## src/rtl/ov5640_sccb_cfg.sv

```systemverilog
// ov5640_sccb_cfg: walks an external register table and writes each entry to an
// OV5640 over SCCB as a 3-phase write (device address, 16-bit register
// address, data byte), after a power-up delay.
// Optional feature macro: SCCB_ACK_CHECK_EN. When it is defined, a NACK aborts
// the transaction after its STOP and retries the same index, up to 3 retries.
// A 4th NACK sets cfg_err_o. When it is undefined, ACK is ignored.
// Bus outputs are registered so SCL/SDA never glitch. They therefore trail the
// internal quarter sequence by one cycle.
module ov5640_sccb_cfg #(
  parameter int unsigned CLK_DIV  = 250,
  parameter int unsigned REG_NUM  = 252,
  parameter logic [7:0]  DEV_ADDR = 8'h78,
  parameter logic [19:0] PWR_DLY  = 20'd100000
) (
  input  logic        cmos_clk_i,
  input  logic        rst_n_i,
  input  logic        start_i,
  output logic [7:0]  cfg_idx_o,
  input  logic [23:0] cfg_data_i,
  output logic        sccb_scl_o,
  output logic        sccb_sda_o,
  output logic        sccb_sda_oe_o,
  input  logic        sccb_sda_i,
  output logic        cfg_busy_o,
  output logic        cfg_done_o,
  output logic        cfg_err_o
);

  localparam int unsigned QW       = (CLK_DIV > 1) ? $clog2(CLK_DIV) : 1;
  localparam logic [QW-1:0] Q_LAST = QW'(CLK_DIV - 1);
  localparam logic [7:0] IDX_LAST  = 8'(REG_NUM - 1);
  localparam logic [19:0] DLY_LAST = PWR_DLY - 20'd1;

  typedef enum logic [2:0] {
    S_IDLE, S_PWR_WAIT, S_LOAD, S_START, S_BYTE, S_STOP, S_GAP, S_DONE
  } state_t;

  state_t        r_state;
  state_t        w_state_nxt;
  logic [19:0]   r_dly;
  logic [QW-1:0] r_qcnt;
  logic [1:0]    r_q;
  logic [3:0]    r_bit;
  logic [1:0]    r_byte;
  logic [31:0]   r_shift;
  logic [7:0]    r_idx;
  logic          r_scl;
  logic          r_sda;
  logic          r_oe;

  logic w_qend;
  logic w_pend;
  logic w_last_bit;
  logic w_bus_state;
  logic w_start_ok;
  logic w_nack;
  logic w_retry_left;
  logic w_scl;
  logic w_sda;
  logic w_oe;

  assign w_qend      = (r_qcnt == Q_LAST);
  assign w_pend      = w_qend && (r_q == 2'd3);
  assign w_last_bit  = (r_bit == 4'd8);
  assign w_bus_state = (r_state == S_START) || (r_state == S_BYTE) ||
                       (r_state == S_STOP)  || (r_state == S_GAP);
  assign w_start_ok  = start_i && ((r_state == S_IDLE) || (r_state == S_DONE));

`ifdef SCCB_ACK_CHECK_EN
  logic       r_nack;
  logic [1:0] r_retry;
  logic       r_err;

  assign w_nack       = r_nack;
  assign w_retry_left = (r_retry != 2'd3);
  assign cfg_err_o    = r_err;

  // ACK sampling, retry count and sticky error flag
  always_ff @(posedge cmos_clk_i or negedge rst_n_i) begin
    if (!rst_n_i) begin
      r_nack  <= 1'b0;
      r_retry <= '0;
      r_err   <= 1'b0;
    end else begin
      if (w_start_ok) begin
        r_retry <= '0;
        r_err   <= 1'b0;
      end else if ((r_state == S_STOP) && w_pend && r_nack) begin
        if (r_retry == 2'd3) r_err <= 1'b1;
        else                 r_retry <= r_retry + 2'd1;
      end else if ((r_state == S_GAP) && w_pend) begin
        r_retry <= '0;
      end
      if (r_state == S_LOAD)
        r_nack <= 1'b0;
      else if ((r_state == S_BYTE) && w_last_bit && (r_q == 2'd2) && w_qend)
        r_nack <= sccb_sda_i;
    end
  end
`else
  logic w_unused_sda;
  assign w_unused_sda = sccb_sda_i;
  assign w_nack       = 1'b0;
  assign w_retry_left = 1'b1;
  assign cfg_err_o    = 1'b0;
`endif

  // State register
  always_ff @(posedge cmos_clk_i or negedge rst_n_i) begin
    if (!rst_n_i) r_state <= S_IDLE;
    else          r_state <= w_state_nxt;
  end

  // Next-state logic; every bus phase ends on the last cycle of its 4th quarter
  always_comb begin
    w_state_nxt = r_state;
    case (r_state)
      S_IDLE, S_DONE: if (start_i) w_state_nxt = S_PWR_WAIT;
      S_PWR_WAIT:     if (r_dly == DLY_LAST) w_state_nxt = S_LOAD;
      S_LOAD:         w_state_nxt = S_START;
      S_START:        if (w_pend) w_state_nxt = S_BYTE;
      S_BYTE: begin
        // a NACK skips the remaining bytes and goes straight to STOP
        if (w_pend && w_last_bit && ((r_byte == 2'd3) || w_nack))
          w_state_nxt = S_STOP;
      end
      S_STOP: begin
        if (w_pend) begin
          if (w_nack) w_state_nxt = w_retry_left ? S_LOAD : S_DONE;
          else        w_state_nxt = S_GAP;
        end
      end
      S_GAP: if (w_pend) w_state_nxt = (r_idx == IDX_LAST) ? S_DONE : S_LOAD;
      default: w_state_nxt = S_IDLE;
    endcase
  end

  // Bus levels for the current quarter, before the output register
  always_comb begin
    w_scl = 1'b1;
    w_sda = 1'b1;
    w_oe  = 1'b0;
    case (r_state)
      S_START: begin
        w_oe  = 1'b1;
        w_scl = (r_q != 2'd3);
        w_sda = (r_q == 2'd0);
      end
      S_BYTE: begin
        w_scl = (r_q == 2'd1) || (r_q == 2'd2);
        if (!w_last_bit) begin
          w_oe  = 1'b1;
          w_sda = r_shift[31];
        end
      end
      S_STOP: begin
        w_oe  = 1'b1;
        w_scl = (r_q != 2'd0);
        w_sda = r_q[1];
      end
      default: ;
    endcase
  end

  // Counters, shift register and table index
  always_ff @(posedge cmos_clk_i or negedge rst_n_i) begin
    if (!rst_n_i) begin
      r_dly   <= '0;
      r_qcnt  <= '0;
      r_q     <= '0;
      r_bit   <= '0;
      r_byte  <= '0;
      r_shift <= '0;
      r_idx   <= '0;
    end else begin
      r_dly <= (r_state == S_PWR_WAIT) ? r_dly + 20'd1 : '0;
      if (w_bus_state) begin
        r_qcnt <= w_qend ? '0 : r_qcnt + QW'(1);
        if (w_qend) r_q <= r_q + 2'd1;
      end else begin
        r_qcnt <= '0;
        r_q    <= '0;
      end
      if (r_state == S_LOAD) begin
        r_shift <= {DEV_ADDR, cfg_data_i};
        r_bit   <= '0;
        r_byte  <= '0;
      end else if ((r_state == S_BYTE) && w_pend) begin
        if (w_last_bit) begin
          r_bit  <= '0;
          r_byte <= r_byte + 2'd1;
        end else begin
          r_bit   <= r_bit + 4'd1;
          r_shift <= {r_shift[30:0], 1'b0};
        end
      end
      if (w_start_ok)
        r_idx <= '0;
      else if ((r_state == S_GAP) && w_pend && (r_idx != IDX_LAST))
        r_idx <= r_idx + 8'd1;
    end
  end

  // Registered bus outputs; reset drives an idle, released bus
  always_ff @(posedge cmos_clk_i or negedge rst_n_i) begin
    if (!rst_n_i) begin
      r_scl <= 1'b1;
      r_sda <= 1'b1;
      r_oe  <= 1'b0;
    end else begin
      r_scl <= w_scl;
      r_sda <= w_sda;
      r_oe  <= w_oe;
    end
  end

  assign sccb_scl_o    = r_scl;
  assign sccb_sda_o    = r_sda;
  assign sccb_sda_oe_o = r_oe;
  assign cfg_idx_o     = r_idx;
  assign cfg_busy_o    = (r_state != S_IDLE) && (r_state != S_DONE);
  assign cfg_done_o    = (r_state == S_DONE);

endmodule
```

## config.mk

```make
export PLATFORM = asap7
export DESIGN_NAME = ov5640_sccb_cfg
export DESIGN_NICKNAME = d
export VERILOG_FILES = /design/src/rtl/ov5640_sccb_cfg.sv
export SDC_FILE = /design/constraint.sdc
export NUM_CORES = 1
export LEC_CHECK = 0
export BUFFER_PORTS_ARGS = -buffer_cell BUFx4_ASAP7_75t_R
export CAP_MARGIN = 5
export CORE_MARGIN = 2
export CORE_UTILIZATION = 30
export CORNER = TC
export DETAILED_ROUTE_END_ITERATION = 6
export HOLD_SLACK_MARGIN = 12.0
export SLEW_MARGIN = 20
export SYNTH_ARGS = -nofsm -noshare
export SYNTH_HDL_FRONTEND = slang
export SYNTH_SLANG_ARGS = --single-unit
```

## constraint.sdc

```tcl
# times in ps, capacitances in fF
create_clock -name cmos_clk_i -period 460 [get_ports cmos_clk_i]
set_clock_uncertainty 20 [all_clocks]
set_input_delay 23 -clock cmos_clk_i [delete_from_list [all_inputs] [get_ports cmos_clk_i]]
set_output_delay 23 -clock cmos_clk_i [all_outputs]
set_load 3 [all_outputs]
```

==> summary.txt, run 1 <==
Outcome
  – Status: complete, no violations

Drt
  – Routed length on M2: 551 um
  – DRT Pass-1 Iters: 4
  – Drt initial violations: 113
  – WL M4: 120 um
  – DR DRC count: 0
  – Via Count: 4,612
  – Routed len/inst: 1.814 um
  – Drt total wl: 1295 um
  – Antenna Nets Post-Route: 0
  – M3 routed WL: 607 um
  – Vias/cell: 6.459

Power
  – PwrDens: 3838 nW/um2
  – Final Power: 303.9 uW
  – Peak supply drop: 0.001349 V
  – Leak: 58.26 nW

Final layout
  – Final Core Density: 0.3941
  – Post-layout net count: 634
  – Antenna cells: 0
  – Commonest cells after routing, fill and taps aside: 82 x DFFASRHQNx1, 82 x TIEHIx1, 77 x BUFx2
  – Post-route cell area: 79.18 um2
  – Area Growth Syn to Fin: 27.52%
  – Fill cell count: 969
  – Fin cells: 714
  – Layout cell share with drive strength beyond 1: 0.3262

Timing
  – Final setup fails: 0
  – Slew @ Worst Pin: 156.2 ps
  – F_max: 2393 MHz
  – Worst hold margin: 14.28 ps
  – RSZ-0062 raised after global routing: no
  – Final Max Tran Viols: 0
  – Final WS setup: 42.14 ps
  – Final Hold Viols: 0
  – Setup_tns: 0 ps
  – Slew HR: 0.5119
  – Tcrit/Tclk final: 0.9084
  – Final min period: 417.9 ps

Synthesis
  – Cell variety after synth: 34
  – FFs w/ async S/R, synth: 1.000
  – Yosys reg bits: 82
  – Synth area leaders: DFFASRHQNx1 50%, AND3x1 6.3%, AO221x1 4.7%
  – Cells after Synth: 409
  – Ys flop type: DFFASRHQNx1
  – Synth top area share: 0.5006
  – Yosys Warn Count: 1
  – Sequential area share after synthesis: 0.5006
  – Mapped cell area: 62.10 um2
  – Largest area contributor in the netlist: DFFASRHQNx1
  – Avg Synthesized Cell Area: 0.1518 um2

Clock network
  – CTS Buf Count: 9
  – Postcts setup bufs: 0
  – CTS tree: done
  – Clk Latency, worst-skew pair: 66 ps
  – Clock root cell: BUFx4
  – Clock-pin slew on the worst setup and hold paths: 24 ps
  – Max H-tree Level: 3
  – Clock Tree Buf Depth: 2
  – Hold_buf cts: 78
  – Clock Sinks: 82

Global route
  – Residual overflow from global routing: 0
  – GRT Total Usage: 0.04781
  – Vias in the first global route: 4,378
  – First-pass GRT wire length: 2169 um
  – Pin count of the biggest net entering global routing: 81

Placed design
  – Area post-placement: 71.81 um2
  – HPWL Detailed: 860.6 um
  – Port bufs: 39
  – Pre-CTS setup slack: 63.00 ps
  – Placed cell count: 621
  – GPL Wtd Cong: 0.5401

Setup path
  – Critical path startpoint category: register
  – Reg-to-Reg End: r_shift[22]
  – Worst r2r src: r_qcnt[3]
  – Reg2reg setup slack: 42 ps
  – Worst R2R Path Depth: 7
  – CP max stage cell: DFFASRHQNx1
  – Worst Setup SP: r_qcnt[3]
  – Worst Path Max Fanout: 13
  – CP Data Arrival Time: 460 ps
  – Crit Path Class: register to register
  – Critical path capture point: r_shift[22]
  – Worst path max stage delay: 77 ps
  – Critical-path cell list: OR4x1 -> OR5x1 -> OR3x1 -> BUFx3 -> AND3x1 -> AO221x1 -> BUFx2
  – Worst Path Required: 502 ps
  – Critical path endpoint category: register

Die
  – Die width: 18.39 um
  – IO Count: 42
  – Initial Utilization: 0.3091
  – Core ar.: 200.9 um2
  – Row cnt: 52
  – Die H: 18.39 um
  – DIE AREA: 338.1 um2

Hold path
  – HP Class: primary input to register

Run
  – Number of max-cap violations: 0
==> logic make-up (layout without fill, tap and decap cells) <==
kind of cell              count (synthesis)  count (layout)  share of synthesized area
and+or+nand+nor                         169             169                     0.2555
buffers and inverters                    73             193                    0.06293
xor gates and xnor gates                 11              11                    0.02841
DFF                                      82              82                     0.5006
other                                     2              83                   0.001409
AOI/OAI and AO/OA                        72              72                     0.1512
==> layout make-up <==
cell class / instances / area (um2) / share of cell area
clock buffers: 11 / 1.268 / 0.01602
clock inverters: 4 / 0.3208 / 0.004051
inverters: 52 / 2.274 / 0.02872
multi-input cells: 252 / 27.02 / 0.3412
flip-flops and latches: 82 / 31.08 / 0.3926
well taps: 104 / 3.033 / 0.03830
tie cells: 83 / 3.630 / 0.04585
repair buffers: 126 / 10.56 / 0.1333
==> sequential cells by signal, summed over array words and instances (netlist names) <==
signal,count
r_qcnt,8
cfg_idx_o,8
sccb_scl_o,1
r_q,2
r_state,3
sccb_sda_oe_o,1
r_byte,2
r_shift,32
r_dly,20
sccb_sda_o,1
r_bit,4
==> how the worst min path moves through the flow <==
stage,startpoint,to,cells after the start
after CTS,cfg_data_i[23],r_shift[23],6
final,cfg_data_i[23],r_shift[23],6
after global routing,cfg_data_i[23],r_shift[23],6
after detailed placement,r_shift[25],r_shift[25],1
after floorplan,rst_n_i,sccb_scl_o,0
after global placement,r_shift[25],r_shift[25],1
==> synthesized netlist by cell type (3+ instances only) <==
library cell and count:
DFFASRHQNx1 82, INVx1 52, AND3x1 45, NAND2x1 26
OR3x1 22, AND2x2 21, AO221x1 20, OR4x1 19
BUFx2 18, OAI21x1 15, NOR2x1 10, OA211x2 8
OR2x2 8, XOR2x2 8, AO21x1 7, OR5x1 6
AOI22x1 5, NOR3x1 5, OA21x2 4, OA31x2 4
AND5x1 3, AO32x1 3, XNOR2x2 3
==> power breakdown <==
| group | internal [mW] | switching [mW] |
|---|---|---|
| logic | 0.0181 | 0.0168 |
| registers | 0.142 | 0.000991 |
| clock network | 0.0535 | 0.0721 |
==> routing by layer <==
metal	up-vias	track usage	part of all wire
M1	1747	-	-
M7	-	0	0
M2	2604	0.1141	0.43
M4	21	0.02034	0.093
M6	0	0	0
M5	0	0.009633	0.012
M3	240	0.08975	0.47
==> worst max-delay path, delay by kind of cell, from the launching register on <==
kind	cells	cell delay, ps
AO/OA/AOI/OAI	1	31
buffers and inverters	2	68
AND/OR/NAND/NOR	4	218
flip-flops	1	77
No activity file was read; power rests on OpenSTA's default activity.
==> run 2: changes to the inputs <==
--- a/config.mk
+++ b/config.mk
@@ -7,11 +7,14 @@
 export LEC_CHECK = 0
 export BUFFER_PORTS_ARGS = -buffer_cell BUFx4_ASAP7_75t_R
 export CAP_MARGIN = 5
+export CELL_PAD_IN_SITES_DETAIL_PLACEMENT = 0
+export CELL_PAD_IN_SITES_GLOBAL_PLACEMENT = 1
 export CORE_MARGIN = 2
-export CORE_UTILIZATION = 30
+export CORE_UTILIZATION = 35
 export CORNER = TC
 export DETAILED_ROUTE_END_ITERATION = 6
 export HOLD_SLACK_MARGIN = 12.0
+export PLACE_DENSITY_LB_ADDON = 0.1
 export SLEW_MARGIN = 20
 export SYNTH_ARGS = -nofsm -noshare
 export SYNTH_HDL_FRONTEND = slang
==> run 2 against run 1 <==
Compared with the run above:
- register-to-register slack barely moved
- routed wire length rose by 0.62%
- final area barely moved
- worst setup slack improved by 0.24 ps
- non-clock buffer count rose by 1
- fmax barely moved
- total power rose by 0.67%
- combinational power barely moved
- sequential share of layout area barely moved
==> summary.txt, run 2 (synthesis results as in run 1) <==
Outcome
  – Status: complete, no violations (unchanged)

Power
  – Leak: 58.71 nW (was 58.26 nW)
  – Final Power: 305.9 uW (was 303.9 uW)
  – PwrDens: 3865 nW/um2 (was 3838 nW/um2)
  – Peak supply drop: 0.001315 V (was 0.001349 V)

Timing
  – Final Max Tran Viols: 0 (unchanged)
  – Final WS setup: 42.38 ps (was 42.14 ps)
  – Tcrit/Tclk final: 0.9079 (was 0.9084)
  – Final min period: 417.6 ps (was 417.9 ps)
  – Slew HR: 0.5152 (was 0.5119)
  – Slew @ Worst Pin: 155.1 ps (was 156.2 ps)
  – Setup_tns: 0 ps (unchanged)
  – RSZ-0062 raised after global routing: no (unchanged)
  – F_max: 2395 MHz (was 2393 MHz)
  – Final Hold Viols: 0 (unchanged)
  – Final setup fails: 0 (unchanged)

Drt
  – Drt total wl: 1303 um (was 1295 um)
  – Routed len/inst: 1.840 um (was 1.814 um)
  – Drt initial violations: 122 (was 113)
  – Antenna Nets Post-Route: 0 (unchanged)
  – DR DRC count: 0 (unchanged)
  – DRT Pass-1 Iters: 3 (was 4)
  – Vias/cell: 6.414 (was 6.459)
  – Via Count: 4,541 (was 4,612)

Setup path
  – CP Data Arrival Time: 460 ps (about the same)
  – Worst Setup SP: r_qcnt[4] (was r_qcnt[3])
  – Crit path depth: 7 (unchanged)
  – Crit Path Class: register to register (unchanged)
  – Critical-path cell list: OR4x1 -> OR5x1 -> OR3x1 -> BUFx6f -> AND3x1 -> AO221x1 -> BUFx2 (was OR4x1 -> OR5x1 -> OR3x1 -> BUFx3 -> AND3x1 -> AO221x1 -> BUFx2)
  – Buf/Inv on CP: 2 (unchanged)
  – CP max stage cell: DFFASRHQNx1 (unchanged)
  – Reg-to-Reg End: r_shift[13] (was r_shift[22])
  – Critical path endpoint category: register (unchanged)
  – Reg2reg setup slack: 42 ps (about the same)
  – Worst path max stage delay: 79 ps (was 77 ps)
  – Worst R2R Path Depth: 7 (unchanged)
  – Worst r2r src: r_qcnt[4] (was r_qcnt[3])
  – Critical path capture point: r_shift[13] (was r_shift[22])
  – Critical path startpoint category: register (unchanged)
  – Worst Path Required: 503 ps (was 502 ps)
  – CP top delay family: simple AND/OR/NAND/NOR gates (unchanged)
  – Worst Path Max Fanout: 13 (unchanged)

Clock network
  – CTS Buf Count: 9 (unchanged)
  – Clock Sinks: 82 (unchanged)
  – Clock-pin slew on the worst setup and hold paths: 26 ps (was 24 ps)
  – Clock root cell: BUFx4 (unchanged)
  – Clk Latency, worst-skew pair: 66 ps (about the same)
  – CTS tree: done (unchanged)
  – Postcts setup bufs: 0 (unchanged)
  – Hold_buf cts: 79 (was 78)
  – Clock Tree Buf Depth: 2 (unchanged)
  – Max H-tree Level: 3 (unchanged)

Final layout
  – Number of flip-flops under the largest register name: 32 (unchanged)
  – Layout cell share with drive strength beyond 1: 0.3284 (was 0.3262)
  – Commonest cells after routing, fill and taps aside: 82 x DFFASRHQNx1, 82 x TIEHIx1, 78 x BUFx2 (was 82 x DFFASRHQNx1, 82 x TIEHIx1, 77 x BUFx2)
  – Post-layout net count: 635 (was 634)
  – Fill cell count: 958 (was 969)
  – Area Growth Syn to Fin: 27.45% (was 27.52%)
  – Reg with most FFs: r_shift (unchanged)
  – Largest regs: r_shift: 32 flops, r_dly: 20 flops (unchanged)
  – Fin cells: 708 (was 714)
  – Antenna cells: 0 (unchanged)

Run
  – Number of max-cap violations: 0 (unchanged)

Placed design
  – Port bufs: 39 (unchanged)
  – Placed cell count: 613 (was 621)
  – HPWL Detailed: 861.8 um (was 860.6 um)
  – GPL Wtd Cong: 0.5470 (was 0.5401)
  – Pre-CTS setup slack: 66.95 ps (was 63.00 ps)

Global route
  – GRT Total Usage: 0.05320 (was 0.04781)
  – First-pass GRT wire length: 2129 um (was 2169 um)
  – Vias in the first global route: 4,352 (was 4,378)
  – Pin count of the biggest net entering global routing: 81 (unchanged)
  – Residual overflow from global routing: 0 (unchanged)

Die
  – Die H: 17.32 um (was 18.39 um)
  – Initial Utilization: 0.3622 (was 0.3091)
  – Row cnt: 48 (was 52)
  – DIE AREA: 299.9 um2 (was 338.1 um2)
  – IO Count: 42 (unchanged)
  – Die width: 17.32 um (was 18.39 um)
  – Core ar.: 171.5 um2 (was 200.9 um2)

Hold path
  – HP Class: primary input to register (unchanged)
  – Worst hold path stage count: 6 (unchanged)
## run 2: cell types whose count changed in the layout (fill, tap and decap cells not counted)
cell,previous run,this run
BUFx2,77,78
BUFx3,9,7
BUFx6f,0,2
BUFx8,3,2
INVx3,2,3
INVx5,0,1
## run 2: worst min-delay path by stage
stage | from | slack, ps | end
after floorplan | rst_n_i | -24 | sccb_scl_o
after global placement | r_shift[25] | 38 | r_shift[25]
after detailed placement | r_shift[25] | 38 | r_shift[25]
after CTS | cfg_data_i[23] | 13 | r_shift[23]
after global routing | cfg_data_i[11] | 12 | r_shift[11]
final | cfg_data_i[23] | 16 | r_shift[23]
## run 2: metrics by stage
| stage | area, um2 | hold WS [ps] | util |
|---|---|---|---|
| 2_1_floorplan | 65.64 | -23.67 | - |
| 5_1_grt | 79.14 | 12.09 | 0.4616 |
| 4_1_cts | 79.14 | 12.51 | 0.4616 |
| 3_3_place_gp | 71.69 | 37.61 | 0.4181 |
| 6_report | 79.14 | 16.25 | 0.4616 |
| 3_5_place_dp | 71.69 | 37.54 | 0.4181 |
## run 2: layout make-up
| type | instances | area (um2) | area share |
|---|---|---|---|
| Sequential cell | 82 | 31.08 | 0.3928 |
| Clock inverter | 6 | 0.4957 | 0.006264 |
| Clock buffer | 10 | 1.094 | 0.01382 |
| Inverter | 52 | 2.274 | 0.02874 |
| Timing Repair Buffer | 127 | 10.75 | 0.1358 |
| Multi-Input combinational cell | 252 | 27.02 | 0.3414 |
| Tie cell | 83 | 3.630 | 0.04587 |
| Tap cell | 96 | 2.799 | 0.03537 |
## run 2: report_power, final
group	switching, mW	internal, mW	leakage [nW]	total, mW
Combinational	0.0165	0.0182	43.4	0.0348
Clock	0.0793	0.0487	1.88	0.128
Sequential	0.00100	0.142	13.4	0.143
## run 2: worst register-to-register path, delay by kind of cell, from the launching register on
kind,cells,stage delay [ps]
buf+inv,2,63
simple gates,4,223
flops,1,79
compound gates,1,31
## run 2: layer usage
| metal | part of all wire | up-vias | track usage | routed length (um) |
|---|---|---|---|---|
| M2 | 0.43 | 2598 | 0.1227 | 561 |
| M1 | - | 1750 | - | - |
| M7 | 0 | - | 0 | 0 |
| M4 | 0.063 | 24 | 0.01475 | 82 |
| M3 | 0.48 | 169 | 0.1050 | 630 |
| M5 | 0.021 | 0 | 0.01694 | 28 |
| M6 | 0 | 0 | 0 | 0 |
==> run 3: changes to the inputs <==
==> constraint.sdc (replaced) <==
# times in ps, capacitances in fF
create_clock -name cmos_clk_i -period 420 [get_ports cmos_clk_i]
set_clock_uncertainty 20 [all_clocks]
set_input_delay 21 -clock cmos_clk_i [delete_from_list [all_inputs] [get_ports cmos_clk_i]]
set_output_delay 21 -clock cmos_clk_i [all_outputs]
set_load 3 [all_outputs]
==> run 3 against run 2 <==
Compared with the run above:
- routed wire length grew 1.1%
- via count grew 0.99%
- cell count grew 0.42%
- sequential power grew 9.8%
- largest cell class unchanged
- largest power group unchanged
- highest routed layer unchanged
==> summary.txt, run 3 (synthesis results as in run 1) <==
Global route
  – Pin count of the biggest net entering global routing: 81 (unchanged)
  – Residual overflow from global routing: 0 (unchanged)
  – GRT Total Usage: 0.05413 (was 0.05320)
  – Vias in the first global route: 4,381 (was 4,352)
  – First-pass GRT wire length: 2171 um (was 2129 um)

Setup path
  – Worst Path Max Fanout: 13 (unchanged)
  – Worst Path Required: 460 ps (was 503 ps)
  – Buf/Inv on CP: 2 (unchanged)
  – Critical-path cell list: OR4x1 -> OR5x1 -> OR3x1 -> BUFx3 -> AND3x1 -> AO221x1 -> BUFx2 (was OR4x1 -> OR5x1 -> OR3x1 -> BUFx6f -> AND3x1 -> AO221x1 -> BUFx2)
  – CP Data Arrival Time: 429 ps (was 460 ps)
  – Critical path startpoint category: register (unchanged)
  – CP top delay family: simple AND/OR/NAND/NOR gates (unchanged)
  – Crit Path Class: register to register (unchanged)
  – CP max stage cell: DFFASRHQNx1 (unchanged)
  – Critical path endpoint category: register (unchanged)
  – Worst path max stage delay: 77 ps (was 79 ps)

Drt
  – Via Count: 4,586 (was 4,541)
  – DRT Pass-1 Iters: 4 (was 3)
  – M3 routed WL: 638 um (was 630 um)
  – DR DRC count: 0 (unchanged)
  – Vias/cell: 6.450 (was 6.414)
  – Routed length on M2: 564 um (was 561 um)
  – Max Used Layer: M5 (unchanged)
  – WL M4: 87 um (was 82 um)
  – Drt total wl: 1317 um (was 1303 um)
  – Antenna Nets Post-Route: 0 (unchanged)
  – Routed len/inst: 1.852 um (was 1.840 um)
  – Drt initial violations: 202 (was 122)

Die
  – Initial Utilization: 0.3622 (unchanged)
  – Core ar.: 171.5 um2 (unchanged)
  – DIE AREA: 299.9 um2 (unchanged)
  – Die width: 17.32 um (unchanged)
  – Row cnt: 48 (unchanged)
  – Die H: 17.32 um (unchanged)
  – IO Count: 42 (unchanged)

Timing
  – Final setup fails: 0 (unchanged)
  – F_max: 2575 MHz (was 2395 MHz)
  – Final Hold Viols: 0 (unchanged)
  – Setup_tns: 0 ps (unchanged)
  – RSZ-0062 raised after global routing: no (unchanged)
  – Slew @ Worst Pin: 210.7 ps (was 155.1 ps)
  – Final WS setup: 31.72 ps (was 42.38 ps)
  – Slew HR: 0.3417 (was 0.5152)
  – Final Max Tran Viols: 0 (unchanged)
  – Final min period: 388.3 ps (was 417.6 ps)
  – Tcrit/Tclk final: 0.9245 (was 0.9079)

Final layout
  – Area Growth Syn to Fin: 28.22% (was 27.45%)
  – Fill cell count: 910 (was 958)
  – Largest regs: r_shift: 32 flops, r_dly: 20 flops (unchanged)
  – Number of flip-flops under the largest register name: 32 (unchanged)
  – Post-route cell area: 79.62 um2 (was 79.14 um2)
  – Post-layout net count: 640 (was 635)
  – Commonest cells after routing, fill and taps aside: 82 x DFFASRHQNx1, 82 x TIEHIx1, 78 x BUFx2 (unchanged)
  – Reg with most FFs: r_shift (unchanged)
  – Final Core Density: 0.4644 (was 0.4616)
  – Antenna cells: 0 (unchanged)
  – Layout cell share with drive strength beyond 1: 0.3317 (was 0.3284)

Power
  – Final Power: 348.2 uW (was 305.9 uW)
  – Peak supply drop: 0.001573 V (was 0.001315 V)
  – Leak: 59.71 nW (was 58.71 nW)
  – PwrDens: 4373 nW/um2 (was 3865 nW/um2)

Clock network
  – Clock root cell: BUFx4 (unchanged)
  – CTS Buf Count: 9 (unchanged)
  – Max H-tree Level: 3 (unchanged)
  – Clock-pin slew on the worst setup and hold paths: 25 ps (was 26 ps)
  – Clock Tree Buf Depth: 2 (unchanged)
  – Clk Latency, worst-skew pair: 65 ps (was 66 ps)
  – CTS tree: done (unchanged)
  – Clock Sinks: 82 (unchanged)

Outcome
  – Status: complete, no violations (unchanged)

Placed design
  – Area post-placement: 72.01 um2 (was 71.69 um2)
  – HPWL Detailed: 874.4 um (was 861.8 um)
  – GPL Wtd Cong: 0.5548 (was 0.5470)
  – Pre-CTS setup slack: 42.75 ps (was 66.95 ps)
  – Port bufs: 39 (unchanged)

Run
  – Number of max-cap violations: 0 (unchanged)

Hold path
  – HP Class: primary input to register (unchanged)
-- run 3: power breakdown --
part	total [mW]	switching [mW]	internal [mW]
logic	0.0381	0.0181	0.0200
clock network	0.153	0.0778	0.0753
registers	0.157	0.00109	0.156
-- run 3: area by class of cell --
type / count / area (um2) / area share
flip-flops and latches: 82 / 31.08 / 0.3904
multi-input cells: 252 / 27.02 / 0.3393
repair buffers: 132 / 11.07 / 0.1390
tie cells: 83 / 3.630 / 0.04560
well taps: 96 / 2.799 / 0.03516
inverters: 52 / 2.274 / 0.02857
clock buffers: 13 / 1.677 / 0.02106
clock inverters: 1 / 0.07290 / 0.0009156
-- run 3: metal layers --
metal	up-vias	global-route usage
M4	22	0.01501
M3	169	0.1039
M7	-	0
M5	0	0.01614
M2	2637	0.1294
M1	1758	-
M6	0	0
-- run 3: worst min-delay path: stages --
cell and delay [ps]:
BUFx2 15, BUFx4 24, BUFx2 18, INVx1 9, OAI22x1 10, AO21x1 19
-- run 3: worst paths after layout --
path,startpoint,endpoint,slack (ps),cells past startpoint
setup / recovery,r_qcnt[3],r_shift[8],32,7
hold / removal,cfg_data_i[23],r_shift[23],14,6
setup reg to reg,r_qcnt[3],r_shift[8],32,7
hold reg to reg,r_shift[29],r_shift[30],35,1
max in group asynchronous,rst_n_i,r_shift[12],270,7
min in group asynchronous,rst_n_i,sccb_sda_o,29,7
-- run 3: timing repair --
action | in CTS | in global routing
endpoints found under the hold margin | 112 | 0
hold buffers | 79 | 0
setup buffers | 0 | 0
-- run 3: stage by stage --
step / hold slack [ps] / std cells
2_1_floorplan: -25.67 / 490
3_3_place_gp: 37.49 / 618
3_5_place_dp: 37.65 / 618
4_1_cts: 13.42 / 711
5_1_grt: 13.53 / 711
6_report: 14.39 / 711
